<file path="src/rtl/apb_arbiter_master.sv">
`default_nettype none
// +--------------------------------------------------------------------------+
// | apb_arbiter_master: two-requester round-robin arbiter driving one APB     |
// | master port, with an ACCESS-phase timeout. Revision: 1.0                  |
// +--------------------------------------------------------------------------+
module apb_arbiter_master #(
  parameter int ADDR_W  = 32,
  parameter int DATA_W  = 32,
  parameter int TIMEOUT = 16
) (
  input  logic                pclk,
  input  logic                rst,
  input  logic [1:0]          req,
  input  logic [1:0]          req_write,
  input  logic [2*ADDR_W-1:0] req_addr,
  input  logic [2*DATA_W-1:0] req_wdata,
  output logic [1:0]          grant,
  output logic [1:0]          done,
  output logic [DATA_W-1:0]   resp_rdata,
  output logic                resp_err,
  output logic                psel,
  output logic                penable,
  output logic                pwrite,
  output logic [ADDR_W-1:0]   paddr,
  output logic [DATA_W-1:0]   pwdata,
  input  logic [DATA_W-1:0]   prdata,
  input  logic                pready,
  input  logic                pslverr
);

  localparam logic [7:0] CNT_MAX = 8'(TIMEOUT - 1);

  typedef enum logic [1:0] {
    IDLE   = 2'd0,
    SETUP  = 2'd1,
    ACCESS = 2'd2
  } state_t;

  state_t              state_q, state_d;
  logic                rr_q, rr_d;
  logic                psel_q, psel_d;
  logic                penable_q, penable_d;
  logic                pwrite_q, pwrite_d;
  logic [ADDR_W-1:0]   paddr_q, paddr_d;
  logic [DATA_W-1:0]   pwdata_q, pwdata_d;
  logic [1:0]          grant_q, grant_d;
  logic [1:0]          done_q, done_d;
  logic [DATA_W-1:0]   rdata_q, rdata_d;
  logic                err_q, err_d;
  logic [7:0]          cnt_q, cnt_d;
  logic                win;

  // Preferred requester wins if asking, otherwise the other one does.
  assign win = req[rr_q] ? rr_q : ~rr_q;

  always_comb begin
    state_d   = state_q;
    rr_d      = rr_q;
    psel_d    = psel_q;
    penable_d = penable_q;
    pwrite_d  = pwrite_q;
    paddr_d   = paddr_q;
    pwdata_d  = pwdata_q;
    grant_d   = grant_q;
    done_d    = 2'b00;
    rdata_d   = rdata_q;
    err_d     = err_q;
    cnt_d     = cnt_q;
    unique case (state_q)
      IDLE: begin
        psel_d    = 1'b0;
        penable_d = 1'b0;
        if (req != 2'b00) begin
          pwrite_d  = win ? req_write[1] : req_write[0];
          paddr_d   = win ? req_addr[2*ADDR_W-1:ADDR_W] : req_addr[ADDR_W-1:0];
          pwdata_d  = win ? req_wdata[2*DATA_W-1:DATA_W] : req_wdata[DATA_W-1:0];
          grant_d   = win ? 2'b10 : 2'b01;
          rr_d      = ~win;
          psel_d    = 1'b1;
          state_d   = SETUP;
        end
      end
      SETUP: begin
        penable_d = 1'b1;
        cnt_d     = 8'd0;
        state_d   = ACCESS;
      end
      ACCESS: begin
        if (pready) begin
          done_d    = grant_q;
          rdata_d   = pwrite_q ? '0 : prdata;
          err_d     = pslverr;
          psel_d    = 1'b0;
          penable_d = 1'b0;
          grant_d   = 2'b00;
          state_d   = IDLE;
        end else if (cnt_q == CNT_MAX) begin
          done_d    = grant_q;
          rdata_d   = '0;
          err_d     = 1'b1;
          psel_d    = 1'b0;
          penable_d = 1'b0;
          grant_d   = 2'b00;
          state_d   = IDLE;
        end else begin
          cnt_d = cnt_q + 8'd1;
        end
      end
      default: state_d = IDLE;
    endcase
  end

  always_ff @(posedge pclk) begin
    if (rst) begin
      state_q   <= IDLE;
      rr_q      <= 1'b0;
      psel_q    <= 1'b0;
      penable_q <= 1'b0;
      pwrite_q  <= 1'b0;
      paddr_q   <= '0;
      pwdata_q  <= '0;
      grant_q   <= 2'b00;
      done_q    <= 2'b00;
      rdata_q   <= '0;
      err_q     <= 1'b0;
      cnt_q     <= 8'd0;
    end else begin
      state_q   <= state_d;
      rr_q      <= rr_d;
      psel_q    <= psel_d;
      penable_q <= penable_d;
      pwrite_q  <= pwrite_d;
      paddr_q   <= paddr_d;
      pwdata_q  <= pwdata_d;
      grant_q   <= grant_d;
      done_q    <= done_d;
      rdata_q   <= rdata_d;
      err_q     <= err_d;
      cnt_q     <= cnt_d;
    end
  end

  assign grant      = grant_q;
  assign done       = done_q;
  assign resp_rdata = rdata_q;
  assign resp_err   = err_q;
  assign psel       = psel_q;
  assign penable    = penable_q;
  assign pwrite     = pwrite_q;
  assign paddr      = paddr_q;
  assign pwdata     = pwdata_q;

endmodule
`default_nettype wire

</file>
<file path="config.mk">
export PLATFORM = asap7
export DESIGN_NAME = apb_arbiter_master
export DESIGN_NICKNAME = d
export VERILOG_FILES = /design/src/rtl/apb_arbiter_master.sv
export SDC_FILE = /design/constraint.sdc
export NUM_CORES = 1
export LEC_CHECK = 0
export BUFFER_PORTS_ARGS = -buffer_cell BUFx4_ASAP7_75t_R
export CAP_MARGIN = 30
export CORE_MARGIN = 1
export CORE_UTILIZATION = 50
export CORNER = BC
export DETAILED_ROUTE_END_ITERATION = 12
export HOLD_SLACK_MARGIN = 12.0
export PLACE_DENSITY = 0.82
export SYNTH_ARGS = -nofsm -noshare
export SYNTH_HDL_FRONTEND = slang
export SYNTH_SLANG_ARGS = --single-unit
</file>
<file path="constraint.sdc">
# times in ps, capacitances in fF
create_clock -name pclk -period 220 [get_ports pclk]
set_input_delay 44 -clock pclk [delete_from_list [all_inputs] [get_ports pclk]]
set_output_delay 44 -clock pclk [all_outputs]
set_load 2 [all_outputs]
</file>
==> results of run 1 <==
## power by group
group	leakage [uW]	internal, uW	switching [uW]	total, uW
clock	0.00473	624	315	939
combinational	0.0563	400	286	686
sequential	0.0186	893	48.9	942
total	0.0797	1920	650	2570
## cells by family (layout without fill, tap and decap cells)
logic type,Yosys count,count (layout),synth area share
and+or+nand+nor,243,243,0.2573
AOI/OAI and AO/OA,186,186,0.2263
buffers and inverters,177,472,0.1149
DFF,115,115,0.4015
## flip-flops by register name (all words and copies together), names as in the netlist
register    flops
resp_rdata     32
rr_q            1
resp_err        1
pwdata         32
paddr          32
grant           2
state_q         2
done            2
psel            1
cnt_q           8
penable         1
pwrite          1
## synth_stat cells (all sizes together) (4+ instances only)
cell and instances:
AND2 7, AND3 104, AO21 103, BUF 58, DFFHQN 115, INV 119
NAND2 73, NOR2 35, OA21 4, OA211 69, OR3 12, OR4 6
## repair_timing
| action | in CTS | in global routing |
|---|---|---|
| hold buffers | 32 | 0 |
| endpoints found under the setup margin | 0 | 0 |
| gates resized for setup | 0 | 0 |
| endpoints found under the hold margin | 32 | 0 |
## metal layers
layer	track usage	wire length [um]	vias to the layer above
M1	-	-	2962
M2	0.2407	730	3626
M3	0.1909	862	577
M4	0.08880	388	121
M5	0.05990	148	2
M6	0	0	0
M7	0	0	-
## worst reg2reg max path, stage delays in order (launching register included)
cell and delay (ps):
DFFHQNx1 35, INVx1 13, NAND2x1 24, BUFx6f 24, AND3x1 61, AO21x1 12
OA211x2 18
## layout make-up
cell class                 instances  area (um^2)  share of cell area
clock buffer                      30        5.132             0.04291
tap                               94        2.741             0.02292
sequential                       115        33.53              0.2804
multi-input combinational        429        40.44              0.3382
timing repair buffer             322        32.47              0.2715
inverter                         119        5.205             0.04352
clock inverter                     1      0.07290           0.0006095
## path summary, 6_finish.rpt
check | start | to | slack [ps] | cells after the start
setup / recovery | rr_q$_SDFFE_PP0P_ | paddr[8]$_SDFFE_PP0P_ | 24 | 6
hold / removal | req[0] | state_q[0]$_SDFFE_PP0P_ | 22 | 3
setup reg to reg | rr_q$_SDFFE_PP0P_ | paddr[8]$_SDFFE_PP0P_ | 24 | 6
hold reg to reg | grant[1]$_SDFFE_PP0P_ | done[1]$_SDFF_PP0_ | 39 | 2
## stage by stage
step / hold WS, ps / power [uW]
finish: 21.76 / 2567
global placement: 40.66 / 1632
CTS: 19.27 / 2576
floorplan: 39.08 / 1374
detailed placement: 40.32 / 1633
global route: 17.90 / 2634
==> qor.yml, run 1 <==
chipWidth_um: 14.92
clock-root-buffer: "BUFx4"
avgViaCountPerCell: 6.566
hp-class: "primary input to flip-flop"
cp.buffers_inverters: 2
required_ps: 271
synth_ff_type: "DFFHQNx1"
cts.sinks: 115
track_usage: 0.1161
clk_pin_slew_ps: 10
fmax_mhz: 5101
dr.pass1.iters: 4
diodes: 0
die-area_um2: 222.7
dp_cells: 1047
setup_ws_ps: 23.97
grt_max_degree: 66
final_antenna_net_count: 0
detail_route.wl_per_cell_um: 1.919
synth_cell_types: 25
grt_pass1_vias: 6865
die_y_um: 14.92
finClkSkew_ps: 3.403
synth_nets: 889
clock_latency_ps: 60
start_util: 0.5121
fin_cells: 1110
syn-cell-area_um2: 83.51
vias: 7288
status: "finished clean"
area_growth_pct: 43.21
nets: 1172
first_iter_violations: 197
crit_slowest_cell: "DFFHQNx1"
grt-ovfl-total: 0
cts_buffer_depth: 2
layout-drive-gt1-share: 0.4321
numCtsBuffers: 17
yosysTopAreaCell: "DFFHQNx1"
final_util: 0.7333
final_cell_mix: "BUFx4 (272), INVx1 (119), DFFHQNx1 (115)"
rows: 47
ys_warn_count: 1
cts_tree: "done"
pre_cts_ws_ps: 26.41
synthArstFlopShare: 0
io_pins: 272
setup_tns_ps: 0
critical_path.startpoint_type: "flip-flop"
route.detailed.drc: 0
coreArea_um2: 163.1
power_density_nw_per_um2: 21460
cp_max_fo: 59
cts_setup_buffers: 0
gp_congestion: 0.5668
slew_headroom: 0.6297
arrival_ps: 247
crit_path_end_kind: "flip-flop"
max_cap_violations: 0
placed_area_um2: 112.1
synth-seq-cells: 115
slew_violations: 0
path_delay_family: "simple AND/OR/NAND/NOR gates"
grt_pass1_wl_mm: 3.373
max_slew.worst_pin.slew_ps: 118.5
postRouteWirelength_mm: 2.130
rsz0062_at_grt: "no"
io_buffers: 271
nFillCells: 845
crit_type: "flip-flop to flip-flop"
hpwl_mm: 1.577
yosysTopAreaCellShare: 0.4015
period_share: 0.8911
post_synth.cell_area_avg_um2: 0.1158
p_leak_uw: 0.07968
final_common_cell: "BUFx4"
synth-seq-area-share: 0.4015
setup-violations-final: 0
syn_inst: 721
postLayoutCellArea_um2: 119.6
ys_top_cells_by_area: "DFFHQNx1 (40%), AND3x1 (11%), AO21x1 (11%)"
ctsHtreeMaxLevel: 4
final-hold-violation-count: 0
worst_ir_drop_vdd_v: 0.006644
max_stage_delay_ps: 35
period_needed_ps: 196.0
cp_cell_sequence: "INVx1 -> NAND2x1 -> BUFx6f -> AND3x1 -> AO21x1 -> OA211x2"
(Power assumes the default switching activity.)
==> run 2: changes to the inputs <==
- CORE_ASPECT_RATIO: not set -> 2
==> qor.yml, run 2 (synthesis gave the netlist of run 1 again) <==
period_share: 0.9313  # +0.04019
arrival_ps: 255  # +8 ps
min_path_cells: 3  # unchanged
setup_tns_ps: 0  # unchanged
die_y_um: 20.28  # +36%
r2r_setup_slack_ps: 15  # -9 ps
hold_end: "state_q[0]$_SDFFE_PP0P_"
cts_setup_buffers: 0  # unchanged
clock_latency_ps: 61  # about the same
placed_area_um2: 113.1  # +0.91%
ctsHtreeMaxLevel: 4  # unchanged
power_density_nw_per_um2: 21230  # -1.1%
cts_buffer_depth: 2  # unchanged
area_growth_pct: 44.34
final_antenna_net_count: 0  # unchanged
clk_pin_slew_ps: 11  # about the same
grt_pass1_vias: 7176  # +4.5%
reg2reg_depth: 5  # -1
setup-violations-final: 0  # unchanged
slew_headroom: 0.6308  # +0.001066
die-area_um2: 225.8  # +1.4%
final-hold-violation-count: 0  # unchanged
postCtsHoldBufs: 32  # unchanged
path_delay_family: "flip-flops"
numCtsBuffers: 17  # unchanged
hpwl_mm: 1.686  # +6.9%
start_util: 0.5089  # -0.003183
track_usage: 0.1221  # +0.006011
hp-start: "req[0]"
rsz0062_at_grt: "no"
dr.pass1.iters: 4  # unchanged
cts.sinks: 115  # unchanged
cts.repair.resized: 0  # unchanged
p_leak_uw: 0.07947  # -0.26%
cp_max_fo: 70  # +19%
grt_pass1_wl_mm: 3.499  # +3.7%
coreArea_um2: 164.1  # +0.63%
gp_congestion: 0.5975  # +5.4%
nets: 1173  # +0.085%
first_iter_violations: 146  # -26%
rr_endpoint: "pwrite$_SDFFE_PP0P_"
postRouteWirelength_mm: 2.234  # +4.9%
critical_path.startpoint_type: "flip-flop"
postLayoutCellArea_um2: 120.5  # +0.79%
layout-drive-gt1-share: 0.4326  # +0.0005584
grt-ovfl-total: 0  # unchanged
io_pins: 272  # unchanged
crit_slowest_cell: "DFFHQNx1"
cts_tree: "done"
grt_max_degree: 71  # +7.6%
avgViaCountPerCell: 6.353  # -3.2%
chipWidth_um: 11.14  # -25%
worst_ir_drop_vdd_v: 0.007300  # +9.9%
rows: 67  # +43%
finClkSkew_ps: 3.495  # +0.09122 ps
hp-class: "primary input to flip-flop"
cp.buffers_inverters: 1  # -1
vias: 7312  # +0.33%
r2r-start: "state_q[0]$_SDFFE_PP0P_"
status: "finished clean"
slew_violations: 0  # unchanged
io_buffers: 271  # unchanged
crit_path_end_kind: "flip-flop"
crit_type: "flip-flop to flip-flop"
final_cell_mix: "BUFx4 (272), INVx1 (119), DFFHQNx1 (115)"
period_needed_ps: 204.9  # +8.842 ps
max_stage_delay_ps: 46  # +11 ps
cp_cell_sequence: "AND2x2 -> OAI21x1 -> BUFx24 -> NAND2x1 -> OA211x2"
detail_route.wl_per_cell_um: 1.941  # +1.1%
required_ps: 270  # about the same
route.detailed.drc: 0  # unchanged
clock-root-buffer: "BUFx4"
fmax_mhz: 4881  # -4.3%
max_slew.worst_pin.slew_ps: 118.1  # -0.3412 ps
max_cap_violations: 0  # unchanged
diodes: 0  # unchanged
final_common_cell: "BUFx4"
[run 2: changes by cell type in the layout (fill, tap and decap cells not counted), sizes merged]
cell	before	now
BUF	352	353
[run 2: how the worst max path moves through the flow]
| stage | start | to | slack (ps) | cells after the start |
|---|---|---|---|---|
| finish | state_q[0]$_SDFFE_PP0P_ | pwrite$_SDFFE_PP0P_ | 15 | 5 |
| global route | state_q[0]$_SDFFE_PP0P_ | paddr[13]$_SDFFE_PP0P_ | 26 | 5 |
| CTS | cnt_q[0]$_SDFFE_PP0P_ | cnt_q[7]$_SDFFE_PP0P_ | 38 | 5 |
| detailed placement | rst | grant[1]$_SDFFE_PP0P_ | 31 | 5 |
| global placement | rst | grant[1]$_SDFFE_PP0P_ | 32 | 5 |
| floorplan | cnt_q[2]$_SDFFE_PP0P_ | cnt_q[7]$_SDFFE_PP0P_ | 41 | 5 |
[run 2: metrics by stage]
step                hold WS, ps  total power (uW)  setup WS, ps  utilization  std cells
finish                    20.51              2560         15.12       0.7345       1151
global placement          40.27              1628         31.69       0.6891       1088
CTS                       18.55              2568         38.04       0.7345       1151
detailed placement        40.92              1631         30.52       0.6891       1088
global route              18.47              2623         26.41       0.7345       1151
floorplan                 39.08              1374         41.32            -        721
[run 2: power by group]
part,internal (uW),switching [uW]
registers,893,50.2
logic,397,286
clock network,610,323
[run 2: final cells by class]
cell class,count,area (um^2)
fill,876,43.57
multi-input combinational,429,40.44
sequential,115,33.53
timing repair buffer,323,32.32
inverter,119,5.205
clock buffer,30,5.059
tap,134,3.907
clock inverter,1,0.07290
[run 2: tightest hold or removal path: stages]
cell,delay [ps]
BUFx4,17
OA21x2,18
AND2x2,14
[run 2: routing by layer]
metal / wire length, um / share of wire / up-vias / track usage
M1: - / - / 2964 / -
M2: 666 / 0.30 / 3641 / 0.2193
M3: 1037 / 0.46 / 528 / 0.2350
M4: 280 / 0.13 / 179 / 0.06558
M5: 249 / 0.11 / 0 / 0.08333
M6: 0 / 0 / 0 / 0
M7: 0 / 0 / - / 0
==> run 3: changes to the inputs <==
- ABC_AREA: not set -> 1
- CORE_UTILIZATION: 50 -> 51
==> qor.yml, run 3 <==
nets: 1286  # +9.6%
synthMostInstantiatedCell: "INVx1"
detail_route.wl_per_cell_um: 1.842  # -5.1%
route.detailed.drc: 0  # unchanged
cp_cell_sequence: "NAND2x1 -> AOI21x1 -> INVx2 -> BUFx24 -> AOI22x1 -> AOI21x1 -> BUFx2"
gp_congestion: 0.5643  # -5.6%
chipWidth_um: 11.45  # +2.8%
crit_slowest_cell: "DFFHQNx1"
synthArstFlopShare: 0  # unchanged
synth-seq-area-share: 0.3682  # -0.03330
die_y_um: 20.90  # +3.1%
finClkSkew_ps: 3.906  # +0.4110 ps
cp_max_fo: 66  # -5.7%
hold_end: "pwdata[13]$_SDFFE_PP0P_"
syn_inst: 715  # -0.83%
cts.sinks: 115  # unchanged
hpwl_mm: 1.705  # +1.1%
max_stage_delay_ps: 43  # -3 ps
grt-ovfl-total: 0  # unchanged
rows: 69  # +3.0%
clock_latency_ps: 61  # about the same
critical_path.startpoint_type: "flip-flop"
slew_headroom: 0.5290  # -0.1018
status: "finished clean"
dr.pass1.iters: 6  # +2
max_slew.worst_pin.slew_ps: 150.7  # +32.58 ps
p_leak_uw: 0.08966  # +13%
avgViaCountPerCell: 6.004  # -5.5%
syn-cell-area_um2: 91.07  # +9.0%
multi_input_comb_area_um2: 48.19  # +19%
final-hold-violation-count: 0  # unchanged
rsz0062_at_grt: "yes"
cts_tree: "done"
synthTopCellsByCount: "INVx1 (125), NAND2x1 (122), DFFHQNx1 (115)"
setup-violations-final: 0  # unchanged
layout-drive-gt1-share: 0.4752  # +0.04258
setup_ws_ps: 2.247  # -12.88 ps
diodes: 0  # unchanged
clock-root-buffer: "BUFx4"
synth-seq-cells: 115  # unchanged
slew_violations: 0  # unchanged
synth_ff_type: "DFFHQNx1"
ys_top_cells_by_area: "DFFHQNx1 (37%), NAND2x1 (12%), AOI21x1 (11%)"
synth_nets: 883  # -0.67%
setup_tns_ps: 0  # unchanged
crit_type: "flip-flop to flip-flop"
regArea_um2: 33.55  # about the same
final_cell_mix: "BUFx4 (272), BUFx2 (141), INVx1 (124)"
final_antenna_net_count: 0  # unchanged
yosysTopAreaCell: "DFFHQNx1"
vias: 7613  # +4.1%
period_share: 0.9898  # +0.05853
nFillCells: 797  # -9.0%
die-area_um2: 239.2  # +5.9%
ctsHtreeMaxLevel: 4  # unchanged
synth_cell_types: 20  # -20%
cts_buffer_depth: 2  # unchanged
yosysTopAreaCellShare: 0.3682  # -0.03330
reg2reg_depth: 7  # +2
period_needed_ps: 217.8  # +12.88 ps
rr_endpoint: "pwdata[22]$_SDFFE_PP0P_"
postRouteWirelength_mm: 2.336  # +4.6%
worst_ir_drop_vdd_v: 0.007616  # +4.3%
power_density_nw_per_um2: 19820  # -6.7%
required_ps: 272  # about the same
ys_warn_count: 1  # unchanged
start_util: 0.5202  # +0.01136
post_synth.cell_area_avg_um2: 0.1274  # +10%
final_common_cell: "BUFx4"
r2r_setup_slack_ps: 2  # -13 ps
pre_cts_ws_ps: 8.654  # -21.86 ps
grt_pass1_wl_mm: 3.762  # +7.5%
hp-class: "primary input to flip-flop"
numCtsBuffers: 17  # unchanged
crit_top_cell: "AOI21x1"
clk_pin_slew_ps: 11  # about the same
r2r-start: "state_q[0]$_SDFFE_PP0P_"
coreArea_um2: 175.0  # +6.7%
fmax_mhz: 4592  # -5.9%
final_util: 0.7864  # +0.05181
grt_max_degree: 67  # -5.6%
first_iter_violations: 87  # -40%
hp-start: "req_wdata[13]"
max_cap_violations: 0  # unchanged
crit_path_end_kind: "flip-flop"
area_growth_pct: 51.15
io_pins: 272  # unchanged
arrival_ps: 270  # +14 ps
track_usage: 0.1213  # -0.0007678
io_buffers: 271  # unchanged
grt_pass1_vias: 7653  # +6.6%
min_path_cells: 4  # +1
-- run 3: cell count changes in the layout (fill, tap and decap cells not counted), moves of 21 or more --
cell     change
NAND3x1     +32
AO21x1     -101
NAND2x1     +49
AOI21x1     +81
OA211x2     -69
NAND2x2     +31
OAI21x1     +27
AOI22x1     +39
AND3x1      -72
NOR2x1      -21
BUFx2      +105
OA21x2      +23
-- run 3: power by group --
group	internal, uW	switching (uW)
Clock	709	345
Combinational	385	387
Sequential	880	21.5
Total	1970	754
-- run 3: timing repair --
| item | in CTS | in global routing |
|---|---|---|
| endpoints found under the hold margin | 73 | 0 |
| hold buffers | 139 | 0 |
| setup buffers | 0 | 1 |
| resized for setup | 1 | 2 |
| pin swaps | 0 | 1 |
| endpoints found under the setup margin | 1 | 10 |
-- run 3: cell type report --
class                           count  share of cell area
Clock buffer                       27             0.04004
Tap cell                          138             0.02923
Sequential cell                   115              0.2437
Timing Repair Buffer              431              0.2948
Multi-Input combinational cell    428              0.3501
Clock inverter                      4            0.002330
Inverter                          125             0.03983
-- run 3: metal layers --
metal | GRT usage | wire length [um] | share of wire
M6 | 0 | 0 | 0
M3 | 0.2662 | 1216 | 0.52
M2 | 0.2211 | 725 | 0.31
M4 | 0.05702 | 260 | 0.11
M5 | 0.04513 | 133 | 0.057
M7 | 0 | 0 | 0
-- run 3: how the worst max path moves through the flow --
stage | start | endpoint | slack, ps | depth (start not counted)
after CTS | pwrite$_SDFFE_PP0P_ | pwrite | 8 | 2
after detailed placement | cnt_q[0]$_SDFFE_PP0P_ | resp_rdata[2]$_SDFFE_PP0P_ | 9 | 8
final | state_q[0]$_SDFFE_PP0P_ | pwdata[22]$_SDFFE_PP0P_ | 2 | 7
after global routing | state_q[0]$_SDFFE_PP0P_ | pwdata[22]$_SDFFE_PP0P_ | -0.1 | 7
after floorplan | cnt_q[0]$_SDFFE_PP0P_ | resp_rdata[3]$_SDFFE_PP0P_ | 18 | 8
after global placement | cnt_q[1]$_SDFFE_PP0P_ | resp_rdata[1]$_SDFFE_PP0P_ | 12 | 8
-- run 3: metrics by stage --
stage | hold WS, ps | power [uW] | std cells | area (um^2)
after global routing | 12.79 | 2790 | 1268 | 137.7
after global placement | 35.99 | 1612 | 1097 | 121.5
final | 14.21 | 2728 | 1268 | 137.7
after floorplan | 35.13 | 1353 | 715 | 91.07
after detailed placement | 36.68 | 1614 | 1097 | 121.5
after CTS | 12.06 | 2730 | 1267 | 137.5
-- run 3: logic make-up after synthesis --
family / synth area share
AO/OA/AOI/OAI: 0.2410
flip-flops: 0.3682
buffers and inverters: 0.1039
XOR/XNOR: 0.005283
AND/OR/NAND/NOR: 0.2816
-- run 3: worst max-delay path: cells and delay by family, from the launching register on --
kind                   cells  cell delay [ps]
buffers and inverters      3               64
AO/OA/AOI/OAI              3               55
flip-flops                 1               43
AND/OR/NAND/NOR            1               14
